<file path="src/rtl/word_serializer.sv">
// word_serializer: framed parallel-to-serial transmitter (start bit, LSB-first data, stop bit).
// Define WORD_SERIALIZER_PARITY_EN to insert an even-parity bit between the last data bit and the stop bit.
module word_serializer #(
   parameter int WIDTH        = 8,
   parameter int CLKS_PER_BIT = 1
) (
   input  logic             clk_i,
   input  logic             rst_i,
   input  logic             enable_i,
   input  logic [WIDTH-1:0] data_i,
   input  logic             valid_i,
   output logic             ready_o,
   output logic             data_o,
   output logic             busy_o,
   output logic             done_o
);

   // state  | meaning
   // IDLE   | line high, waiting for a word
   // START  | driving the start bit (0)
   // DATA   | driving data bits, LSB first
   // PARITY | driving the even-parity bit
   // STOP   | driving the stop bit (1)
   typedef enum logic [2:0] {
      S_IDLE,
      S_START,
      S_DATA,
`ifdef WORD_SERIALIZER_PARITY_EN
      S_PARITY,
`endif
      S_STOP
   } state_t;

   localparam int TW = (CLKS_PER_BIT > 1) ? $clog2(CLKS_PER_BIT) : 1;
   localparam int IW = (WIDTH > 1) ? $clog2(WIDTH) : 1;

   state_t           r_state, w_state_nxt;
   logic [TW-1:0]    r_timer, w_timer_nxt;
   logic [IW-1:0]    r_idx, w_idx_nxt;
   logic [WIDTH-1:0] r_shift, w_shift_nxt;
   logic             r_data, w_data_nxt;
   logic             r_busy, w_busy_nxt;
   logic             r_done, w_done_nxt;
   logic             w_bit_end;
   logic [WIDTH-1:0] w_rot;

   assign w_bit_end = (r_timer == TW'(CLKS_PER_BIT - 1));
   // Rotating rather than shifting keeps the word's XOR intact for the parity bit.
   assign w_rot     = (r_shift >> 1) | (r_shift << (WIDTH - 1));

   assign ready_o = (r_state == S_IDLE) && enable_i;
   assign data_o  = r_data;
   assign busy_o  = r_busy;
   assign done_o  = r_done;

   always_ff @(posedge clk_i) begin
      if (rst_i) begin
         r_state <= S_IDLE;
         r_timer <= '0;
         r_idx   <= '0;
         r_shift <= '0;
         r_data  <= 1'b1;
         r_busy  <= 1'b0;
         r_done  <= 1'b0;
      end else begin
         r_state <= w_state_nxt;
         r_timer <= w_timer_nxt;
         r_idx   <= w_idx_nxt;
         r_shift <= w_shift_nxt;
         r_data  <= w_data_nxt;
         r_busy  <= w_busy_nxt;
         r_done  <= w_done_nxt;
      end
   end

   always_comb begin
      w_state_nxt = r_state;
      w_timer_nxt = r_timer;
      w_idx_nxt   = r_idx;
      w_shift_nxt = r_shift;
      w_data_nxt  = r_data;
      w_busy_nxt  = r_busy;
      w_done_nxt  = 1'b0;
      if (enable_i) begin
         if (r_state != S_IDLE)
            w_timer_nxt = w_bit_end ? '0 : r_timer + TW'(1);
         case (r_state)
            S_IDLE: begin
               if (valid_i) begin
                  w_shift_nxt = data_i;
                  w_state_nxt = S_START;
                  w_data_nxt  = 1'b0;
                  w_busy_nxt  = 1'b1;
                  w_timer_nxt = '0;
                  w_idx_nxt   = '0;
               end
            end
            S_START: begin
               if (w_bit_end) begin
                  w_state_nxt = S_DATA;
                  w_data_nxt  = r_shift[0];
                  w_idx_nxt   = '0;
               end
            end
            S_DATA: begin
               if (w_bit_end) begin
                  if (r_idx == IW'(WIDTH - 1)) begin
                     w_idx_nxt   = '0;
`ifdef WORD_SERIALIZER_PARITY_EN
                     w_state_nxt = S_PARITY;
                     w_data_nxt  = ^r_shift;
`else
                     w_state_nxt = S_STOP;
                     w_data_nxt  = 1'b1;
`endif
                  end else begin
                     w_idx_nxt   = r_idx + IW'(1);
                     w_shift_nxt = w_rot;
                     w_data_nxt  = w_rot[0];
                  end
               end
            end
`ifdef WORD_SERIALIZER_PARITY_EN
            S_PARITY: begin
               if (w_bit_end) begin
                  w_state_nxt = S_STOP;
                  w_data_nxt  = 1'b1;
               end
            end
`endif
            S_STOP: begin
               if (w_bit_end) begin
                  w_state_nxt = S_IDLE;
                  w_busy_nxt  = 1'b0;
                  w_done_nxt  = 1'b1;
               end
            end
            default: begin
               w_state_nxt = S_IDLE;
               w_data_nxt  = 1'b1;
               w_busy_nxt  = 1'b0;
            end
         endcase
      end
   end

endmodule

</file>
<file path="config.mk">
export PLATFORM = ihp-sg13g2
export DESIGN_NAME = word_serializer
export DESIGN_NICKNAME = d
export VERILOG_FILES = /design/src/rtl/word_serializer.sv
export SDC_FILE = /design/constraint.sdc
export NUM_CORES = 1
export LEC_CHECK = 0
export ABC_AREA = 1
export BUFFER_PORTS_ARGS = -buffer_cell sg13g2_buf_2
export CAP_MARGIN = 20
export CORE_AREA = 22 22 85 88
export CTS_CLUSTER_DIAMETER = 120
export DETAILED_ROUTE_END_ITERATION = 12
export DIE_AREA = 0 0 107 110
export HOLD_SLACK_MARGIN = 0.1
export PLACE_DENSITY = 0.77
export SLEW_MARGIN = 20
export SYNTH_ARGS = -nofsm -noshare
export SYNTH_HDL_FRONTEND = slang
export SYNTH_SLANG_ARGS = --single-unit
</file>
<file path="constraint.sdc">
create_clock -name clk_i -period 1.3 [get_ports clk_i]
set_input_delay 0.065 -clock clk_i [delete_from_list [all_inputs] [get_ports clk_i]]
set_output_delay 0.065 -clock clk_i [all_outputs]
set_load 0.1 [all_outputs]
</file>
==> results.toml, run 1 <==
[sta]
slew_headroom_pct = 91.41
fin_crit_ns = 1.103
fin_skew_ns = 0.009176
tightest_slew_ns = 0.2153
setup_viol = 0
finalHoldViolCount = 0
rsz0062_at_grt = "no"
tns_ns = 0
finalWorstSetupSlack_ns = 0.1972
fin_crit_sh_pct = 84.83
slew_viol_final = 0
max_freq_ghz = 0.9068
holdWs_ns = 0.2242
drv_fanout = 0

[route]
vias = 946
wl_mm = 3.358
drt_iter0_markers = 101
postRouteAntennaNets = 0
wl_per_cell_um = 17.77
dr.pass1.iters = 4
viasPerCell = 5.005
drc_errors = 0

[power_and_ir_drop]
p_leak_nw = 118.4
power_mw = 1.193
power_density_mw_per_mm2 = 535.5
ir_worst_vdd_v = 0.004480

[floorplanning]
core_area_sq_mm = 0.004041
die_x_um = 107
dieArea_sq_mm = 0.01177
pin_count = 16
taps = 0
start_util_pct = 45.71
die_h_um = 110
core.rowCount = 17

[cells_and_area]
areaGrowthSynthToFinish_pct = 20.63
layout_common_cells = "32 x nand2_1, 21 x inv_1, 20 x buf_2"
drive_gt1_share_pct = 17.99
fin_cells = 189
nNetsFinal = 200
num_antenna_cells = 0
multi_input_area_sq_um = 865.5
seqCellArea_sq_um = 832.8
nFillCells = 251
final_common_cell = "nand2_1"

[setup_path]
crit_type = "reg2reg"
crit_family = "simple AND/OR/NAND/NOR gates"
cp.required_ns = 1.38
max_stage_delay_ns = 0.27
critPathCaptureType = "flip-flop"
r2r_cells = 8
critical_path_arrival_ns = 1.18
critical_path.slowest_cell = "dfrbpq_1"
crit_fanout = 8
rrSetupSlack_ns = 0.20
path_cells = "nor2_2 -> nand2_2 -> nand2_2 -> nor2_2 -> buf_1 -> nand3_1 -> nand2_1 -> nor2b_1"
r2r_end = "r_shift[3]$_SDFFE_PP0P_"
crit_path_start_kind = "flip-flop"
reg2reg_from = "r_state[1]$_SDFFE_PP0P_"
crit_buf_inv = 1

[synth]
dominantRegCellSynth = "dfrbpq_1"
ys_types = 18
ys_ff_latch = 17
yosysWarnings = 1
netlist_area_sq_mm = 0.001847
seq_area_frac_synth_pct = 45.09
avgSynthCellArea_sq_um = 12.83
synthCells = 144

[clock_network]
htreeDepth = 2
clock-sinks = 17
root_buffer = "buf_2"
path_clk_slew_ns = 0.06
cts_tree = "done"
cts.path.max_buffers = 2
cts_setup_buffers = 0
post_cts_resized = 0
clk_latency_ns = 0.19
cts_buffers = 5

[worst_hold_path]
hp-class = "in2reg"
hold_path_depth = 6
hold-path-endpoint = "r_shift[7]$_SDFFE_PP0P_"
hold_start = "data_i[7]"

[grt]
grt_usage_pct = 4.268
grt_overflow = 0
grt_pass1_wl_mm = 5.299
antenna_found_initial = 0
grt_pass1_vias = 868
grt_max_degree = 9

[placed_design]
placed_cells = 178
place_hpwl_mm = 2.580
dp_slack_ns = 0.2275
numPortBuffers = 15
place_congestion = 0.4846

[status]
outcome = "complete, no violations"

[flow_run]
drv_cap = 0
## registers in the layout, summed over array words and instances, names as in the netlist
signal / flops
done_o: 1
data_o: 1
r_state: 2
busy_o: 1
r_shift: 8
r_timer: 1
r_idx: 3
## worst max path at each step
stage / from / to / cells after the start
final: r_state[1]$_SDFFE_PP0P_ / r_shift[3]$_SDFFE_PP0P_ / 8
after detailed placement: r_state[1]$_SDFFE_PP0P_ / r_shift[6]$_SDFFE_PP0P_ / 8
after floorplan: r_state[1]$_SDFFE_PP0P_ / busy_o$_SDFFE_PP0P_ / 5
after global placement: r_state[1]$_SDFFE_PP0P_ / r_shift[2]$_SDFFE_PP0P_ / 8
after global routing: r_state[1]$_SDFFE_PP0P_ / r_shift[3]$_SDFFE_PP0P_ / 8
after CTS: r_state[1]$_SDFFE_PP0P_ / r_shift[3]$_SDFFE_PP0P_ / 8
## synthesized netlist by cell type (2+ instances only)
| master | n | share of area (%) |
|---|---|---|
| nand2_1 | 32 | 13 |
| nor2_1 | 20 | 7.9 |
| inv_1 | 18 | 5.3 |
| dfrbpq_1 | 17 | 45 |
| nor2b_1 | 17 | 8.3 |
| nand3_1 | 12 | 5.9 |
| a21oi_1 | 5 | 2.5 |
| nand2_2 | 5 | 2.9 |
| nor2_2 | 5 | 2.9 |
| o21ai_1 | 3 | 1.5 |
| inv_2 | 2 | 0.79 |
| nor3_1 | 2 | 0.98 |
## where the power goes
part	total, mW	switching, mW	internal [mW]
registers	0.763	0.0129	0.750
logic	0.221	0.140	0.0816
clock network	0.209	0.125	0.0834
## routing by layer
layer	global-route usage [%]	wire length (um)	up-vias
Metal2	11.97	1926	399
Metal1	-	-	521
Metal4	0	167	0
Metal3	5.796	1264	26
Metal5	0	0	-
## stage by stage
stage / util [%] / instance area, sq um
3_3_place_gp: 52.40 / 2117
4_1_cts: 55.14 / 2228
6_report: 55.14 / 2228
3_5_place_dp: 52.40 / 2117
5_1_grt: 55.14 / 2228
2_1_floorplan: - / 1967
## cell type report
| cell class | count | area share, % |
|---|---|---|
| clock inverters | 3 | 0.7329 |
| clock buffers | 5 | 2.036 |
| flip-flops and latches | 17 | 37.38 |
| inverters | 21 | 5.537 |
| repair buffers | 23 | 9.935 |
| tie cells | 17 | 5.537 |
| multi-input cells | 103 | 38.84 |
## tightest hold or removal path: cells and delay by family
kind,cells,cell delay [ns]
AND/OR/NAND/NOR,5,0.27
buffers and inverters,1,0.05
## logic make-up (layout without fill, tap and decap cells)
group                  count (synthesis)  in the layout  share of synthesized area, %
AOI/OAI and AO/OA                      8              8                         3.929
buffers and inverters                 23             52                         7.859
DFF                                   17             17                         45.09
other                                  1             17                        0.3929
and+or+nand+nor                       95             95                         42.73
## what timing repair did
item	CTS	global route
hold endpoints to repair	4	0
hold buffers	3	0
setup endpoints to repair	0	0
Power figures use the tool's default switching activity.
==> run 2, diff against run 1 <==
==> constraint.sdc (replaced) <==
create_clock -name clk_i -period 1.02 [get_ports clk_i]
set_input_delay 0.051 -clock clk_i [delete_from_list [all_inputs] [get_ports clk_i]]
set_output_delay 0.051 -clock clk_i [all_outputs]
set_load 0.1 [all_outputs]
==> run 2 against run 1 <==
Power grew 29%. Die area is the same. Via count rose by 0.32%. Clock-buffer cell count unchanged. Flip-flop and latch count did not move. Clock power rose by 27%. Hold slack lost 0.016 ns. Combinational power increased by 36%. Largest power group unchanged. Clock skew shrank 0.0049 ns.
==> results.toml, run 2 (same netlist as run 1, synthesis figures left out) <==
[floorplanning]
die_x_um = 107
taps = 0
pin_count = 16
dieArea_sq_mm = 0.01177
die_h_um = 110
core.rowCount = 17
core_area_sq_mm = 0.004041
start_util_pct = 45.71

[sta]
slew_headroom_pct = 91.43
max_freq_ghz = 1.053
slew_viol_final = 0
fin_skew_ns = 0.004232
fin_crit_ns = 0.9500
drv_fanout = 0
tightest_slew_ns = 0.2150
holdWs_ns = 0.2079
setup_viol = 0
finalWorstSetupSlack_ns = 0.07001
rsz0062_at_grt = "yes"
finalHoldViolCount = 0
fin_crit_sh_pct = 93.14

[route]
drt_iter0_markers = 78
postRouteAntennaNets = 0
wl_mm = 3.321
viasPerCell = 4.917
drc_errors = 0
wl_per_cell_um = 17.21
vias = 949
dr.pass1.iters = 4

[power_and_ir_drop]
p_leak_nw = 118.1
ir_worst_vdd_v = 0.01130
power_density_mw_per_mm2 = 674.6
power_mw = 1.540

[worst_hold_path]
hold_path_depth = 6
hp-class = "in2reg"

[grt]
antenna_found_initial = 0
grt_usage_pct = 4.457
grt_pass1_vias = 948
grt_overflow = 0
grt_max_degree = 9
grt_pass1_wl_mm = 5.572

[setup_path]
cp.required_ns = 1.10
r2r_end = "r_idx[0]$_SDFFE_PP0P_"
cp-endpoint = "r_shift[6]$_SDFFE_PP0P_"
r2r_cells = 7
critical_path_arrival_ns = 1.03
rrSetupSlack_ns = 0.07
critPathCaptureType = "flip-flop"
crit_path_start_kind = "input port"
crit_type = "in2reg"
crit_fanout = 8
startpoint = "valid_i"
reg2reg_from = "r_state[1]$_SDFFE_PP0P_"

[clock_network]
root_buffer = "buf_2"
path_clk_slew_ns = 0.06
htreeDepth = 2
cts.path.max_buffers = 2
clk_latency_ns = 0.20
clock-sinks = 17
cts_buffers = 5
cts_tree = "done"

[placed_design]
dp_slack_ns = 0.07504
place_hpwl_mm = 2.546
numPortBuffers = 15
place_congestion = 0.4905

[cells_and_area]
layout_common_cells = "32 x nand2_1, 21 x inv_1, 21 x buf_2"
num_antenna_cells = 0
final_common_cell = "nand2_1"
drive_gt1_share_pct = 20.21
top_register = "r_shift"
nNetsFinal = 204
nFillCells = 240
areaGrowthSynthToFinish_pct = 23.58
largestRegisters = "r_shift x8, r_idx x3, r_state x2"
largest_register_ffs = 8

[status]
outcome = "complete, no violations"

[flow_run]
drv_cap = 0
==> run 2: changes by cell type in the layout (fill, tap and decap cells not counted) <==
cell	previous run	this run
buf_2	20	21
dfrbpq_2	0	2
nor2b_1	17	16
buf_8	0	1
dfrbpq_1	17	15
nor2b_2	0	1
buf_1	5	7
==> run 2: metal layers <==
layer | wire length [um] | global-route usage (%)
Metal3 | 1327 | 5.987
Metal5 | 0 | 0
Metal2 | 1890 | 12.58
Metal4 | 103 | 0
==> run 2: power by group <==
group	internal (mW)	switching, mW
combinational	0.119	0.182
sequential	0.959	0.0151
clock	0.106	0.159
==> run 2: metrics by stage <==
step,std cells,TNS (ns),utilization (%),instance area [sq um]
floorplan,160,0,-,1970
global placement,179,0,52.67,2128
detailed placement,179,0,52.67,2128
CTS,190,0,55.41,2239
global route,193,-0.02000,56.49,2283
finish,193,0,56.49,2283
==> run 2: worst max-delay path, cell delays in order <==
cell and delay [ns]:
dlygate4sd3_1 0.36, buf_2 0.08, inv_1 0.03, nand2_2 0.04, nand2_2 0.08, nor2_2 0.10, nand2_2 0.13, nand2_1 0.06
nor2b_2 0.10
==> run 2: area by class of cell <==
cell class                 instances  area, sq um  share of cell area [%]
clock buffer                       5        45.36                   1.987
clock inverter                     3        16.33                  0.7154
inverter                          21        123.4                   5.405
multi-input combinational        103        869.1                   38.08
sequential                        17        836.4                   36.65
tie                               17        123.4                   5.405
timing repair buffer              27        268.5                   11.76
==> run 2: how the worst min path moves through the flow <==
stage,from,endpoint
final,data_i[2],r_shift[2]$_SDFFE_PP0P_
after floorplan,rst_i,busy_o$_SDFFE_PP0P_
after CTS,data_i[2],r_shift[2]$_SDFFE_PP0P_
after detailed placement,rst_i,busy_o$_SDFFE_PP0P_
after global placement,rst_i,busy_o$_SDFFE_PP0P_
after global routing,data_i[7],r_shift[7]$_SDFFE_PP0P_
==> run 2: repair_timing <==
action | 4_1_cts | 5_1_grt
hold buffers | 3 | 0
hold endpoints to repair | 4 | 0
setup buffers | 0 | 3
resized for setup | 0 | 5
setup endpoints to repair | 0 | 11
==> run 3, diff against run 2 <==
--- a/config.mk
+++ b/config.mk
@@ -6,14 +6,14 @@
 export NUM_CORES = 1
 export LEC_CHECK = 0
 export ABC_AREA = 1
-export BUFFER_PORTS_ARGS = -buffer_cell sg13g2_buf_2
 export CAP_MARGIN = 20
 export CORE_AREA = 22 22 85 88
 export CTS_CLUSTER_DIAMETER = 120
 export DETAILED_ROUTE_END_ITERATION = 12
 export DIE_AREA = 0 0 107 110
+export DONT_BUFFER_PORTS = 1
 export HOLD_SLACK_MARGIN = 0.1
-export PLACE_DENSITY = 0.77
+export PLACE_DENSITY = 0.72
 export SLEW_MARGIN = 20
 export SYNTH_ARGS = -nofsm -noshare
 export SYNTH_HDL_FRONTEND = slang
==> run 3 against run 2 <==
First-iteration DRC count grew 2.6%. Sequential power is essentially flat. Cell count shrank 2.6%. Clock power shrank 2%. Clock skew grew 0.0022 ns. Non-clock buffer count shrank 5. Die area is the same. Largest power group unchanged.
==> results.toml, run 3 (same netlist as run 1, synthesis figures left out) <==
[status]
outcome = "complete, no violations"

[flow_run]
drv_cap = 0

[route]
drt_iter0_markers = 80
dr.pass1.iters = 4
drc_errors = 0
wl_per_cell_um = 17.40
vias = 951
viasPerCell = 5.059
wl_mm = 3.272
postRouteAntennaNets = 0

[clock_network]
cts_buffers = 5
path_clk_slew_ns = 0.05
clock-sinks = 17
htreeDepth = 2
cts.path.max_buffers = 2
cts_tree = "done"
root_buffer = "buf_2"
clk_latency_ns = 0.19

[power_and_ir_drop]
ir_worst_vdd_v = 0.005636
power_density_mw_per_mm2 = 688.0
p_leak_nw = 120.0

[sta]
slew_headroom_pct = 83.31
tns_ns = 0
max_freq_ghz = 1.053
fin_crit_ns = 0.9494
fin_skew_ns = 0.006443
drv_fanout = 0
rsz0062_at_grt = "yes"
fin_crit_sh_pct = 93.08
setup_viol = 0
slew_viol_final = 0
tightest_slew_ns = 0.4184
finalHoldViolCount = 0
holdWs_ns = 0.1382

[cells_and_area]
num_antenna_cells = 0
fin_util_pct = 54.65
nNetsFinal = 199
drive_gt1_share_pct = 12.77
largest_register_ffs = 8
fin_cells = 188
top_register = "r_shift"
areaGrowthSynthToFinish_pct = 19.55
largestRegisters = "r_shift x8, r_idx x3, r_state x2"
final_common_cell = "nand2_1"
final_area_sq_mm = 0.002208
layout_common_cells = "32 x nand2_1, 21 x inv_1, 19 x nor2_1"

[floorplanning]
core.rowCount = 17
taps = 0
dieArea_sq_mm = 0.01177
die_h_um = 110
pin_count = 16
start_util_pct = 45.71
core_area_sq_mm = 0.004041
die_x_um = 107

[setup_path]
cp.required_ns = 1.09
r2r_end = "r_shift[1]$_SDFFE_PP0P_"
critPathCaptureType = "flip-flop"
r2r_cells = 9
crit_type = "reg2reg"
rrSetupSlack_ns = 0.07
critical_path_arrival_ns = 1.02
crit_path_start_kind = "flip-flop"
crit_fanout = 4
reg2reg_from = "r_state[1]$_SDFFE_PP0P_"

[grt]
grt_max_degree = 9
antenna_found_initial = 0
grt_usage_pct = 4.331
grt_pass1_vias = 886
grt_overflow = 0
grt_pass1_wl_mm = 5.277

[placed_design]
placed_cells = 166
place_area_sq_mm = 0.002009
place_hpwl_mm = 2.407
numPortBuffers = 0
place_congestion = 0.4779

[worst_hold_path]
hold-path-endpoint = "r_timer$_SDFFE_PP0P_"
hold_start = "valid_i"
hold_path_depth = 5
hp-class = "in2reg"
[run 3: changes by cell type in the layout (fill, tap and decap cells not counted), sizes merged]
| cell | previous run | this run |
|---|---|---|
| buf | 29 | 24 |
[run 3: timing repair]
action	in CTS	in global routing
endpoints found under the setup margin	0	10
endpoints found under the hold margin	11	0
setup buffers	0	11
hold buffers	3	0
gates resized for setup	0	2
[run 3: worst max-delay path by stage]
stage / startpoint / depth (start not counted) / endpoint / slack [ns]
after floorplan: r_state[1]$_SDFFE_PP0P_ / 5 / busy_o$_SDFFE_PP0P_ / 0.002
after global placement: r_state[1]$_SDFFE_PP0P_ / 8 / r_shift[6]$_SDFFE_PP0P_ / 0.07
after detailed placement: r_state[1]$_SDFFE_PP0P_ / 8 / r_shift[6]$_SDFFE_PP0P_ / 0.02
after CTS: r_state[1]$_SDFFE_PP0P_ / 8 / r_shift[6]$_SDFFE_PP0P_ / 0.001
after global routing: r_state[1]$_SDFFE_PP0P_ / 9 / r_shift[6]$_SDFFE_PP0P_ / -0.02
final: r_state[1]$_SDFFE_PP0P_ / 9 / r_shift[1]$_SDFFE_PP0P_ / 0.07
[run 3: worst max-delay path, cell delays in order, from the launching register on]
cell,delay [ns]
dfrbpq_2,0.21
buf_2,0.09
nand2_2,0.09
buf_1,0.09
buf_1,0.10
nor2_1,0.06
nor2_1,0.05
nand3_1,0.05
nand2_1,0.05
nor2b_1,0.05
[run 3: final cells by class]
class / count / area (sq um)
clock buffer: 5 / 45.36
timing repair buffer: 22 / 197.8
fill: 250 / 1833
tie: 17 / 123.4
clock inverter: 3 / 16.33
inverter: 21 / 123.4
multi-input combinational: 103 / 865.5
sequential: 17 / 836.4
[run 3: per-stage QoR]
stage                     total power [mW]  setup WS, ns
after floorplan                      1.196      0.002039
after global placement               1.236       0.07279
after detailed placement             1.242       0.01744
after CTS                            1.510      0.001182
after global routing                 1.597      -0.01905
final                                1.519       0.07059
[run 3: layer usage]
layer / part of all wire [%] / global-route usage (%) / wire, um
Metal5: 0 / 0 / 0
Metal3: 39 / 6.178 / 1276
Metal2: 56 / 11.64 / 1846
Metal4: 4.6 / 0.1225 / 149
[run 3: report_power, final]
group	switching (mW)	internal, mW	total, mW
Clock	0.154	0.106	0.260
Combinational	0.179	0.107	0.286
Sequential	0.0143	0.959	0.973
Total	0.347	1.17	1.52
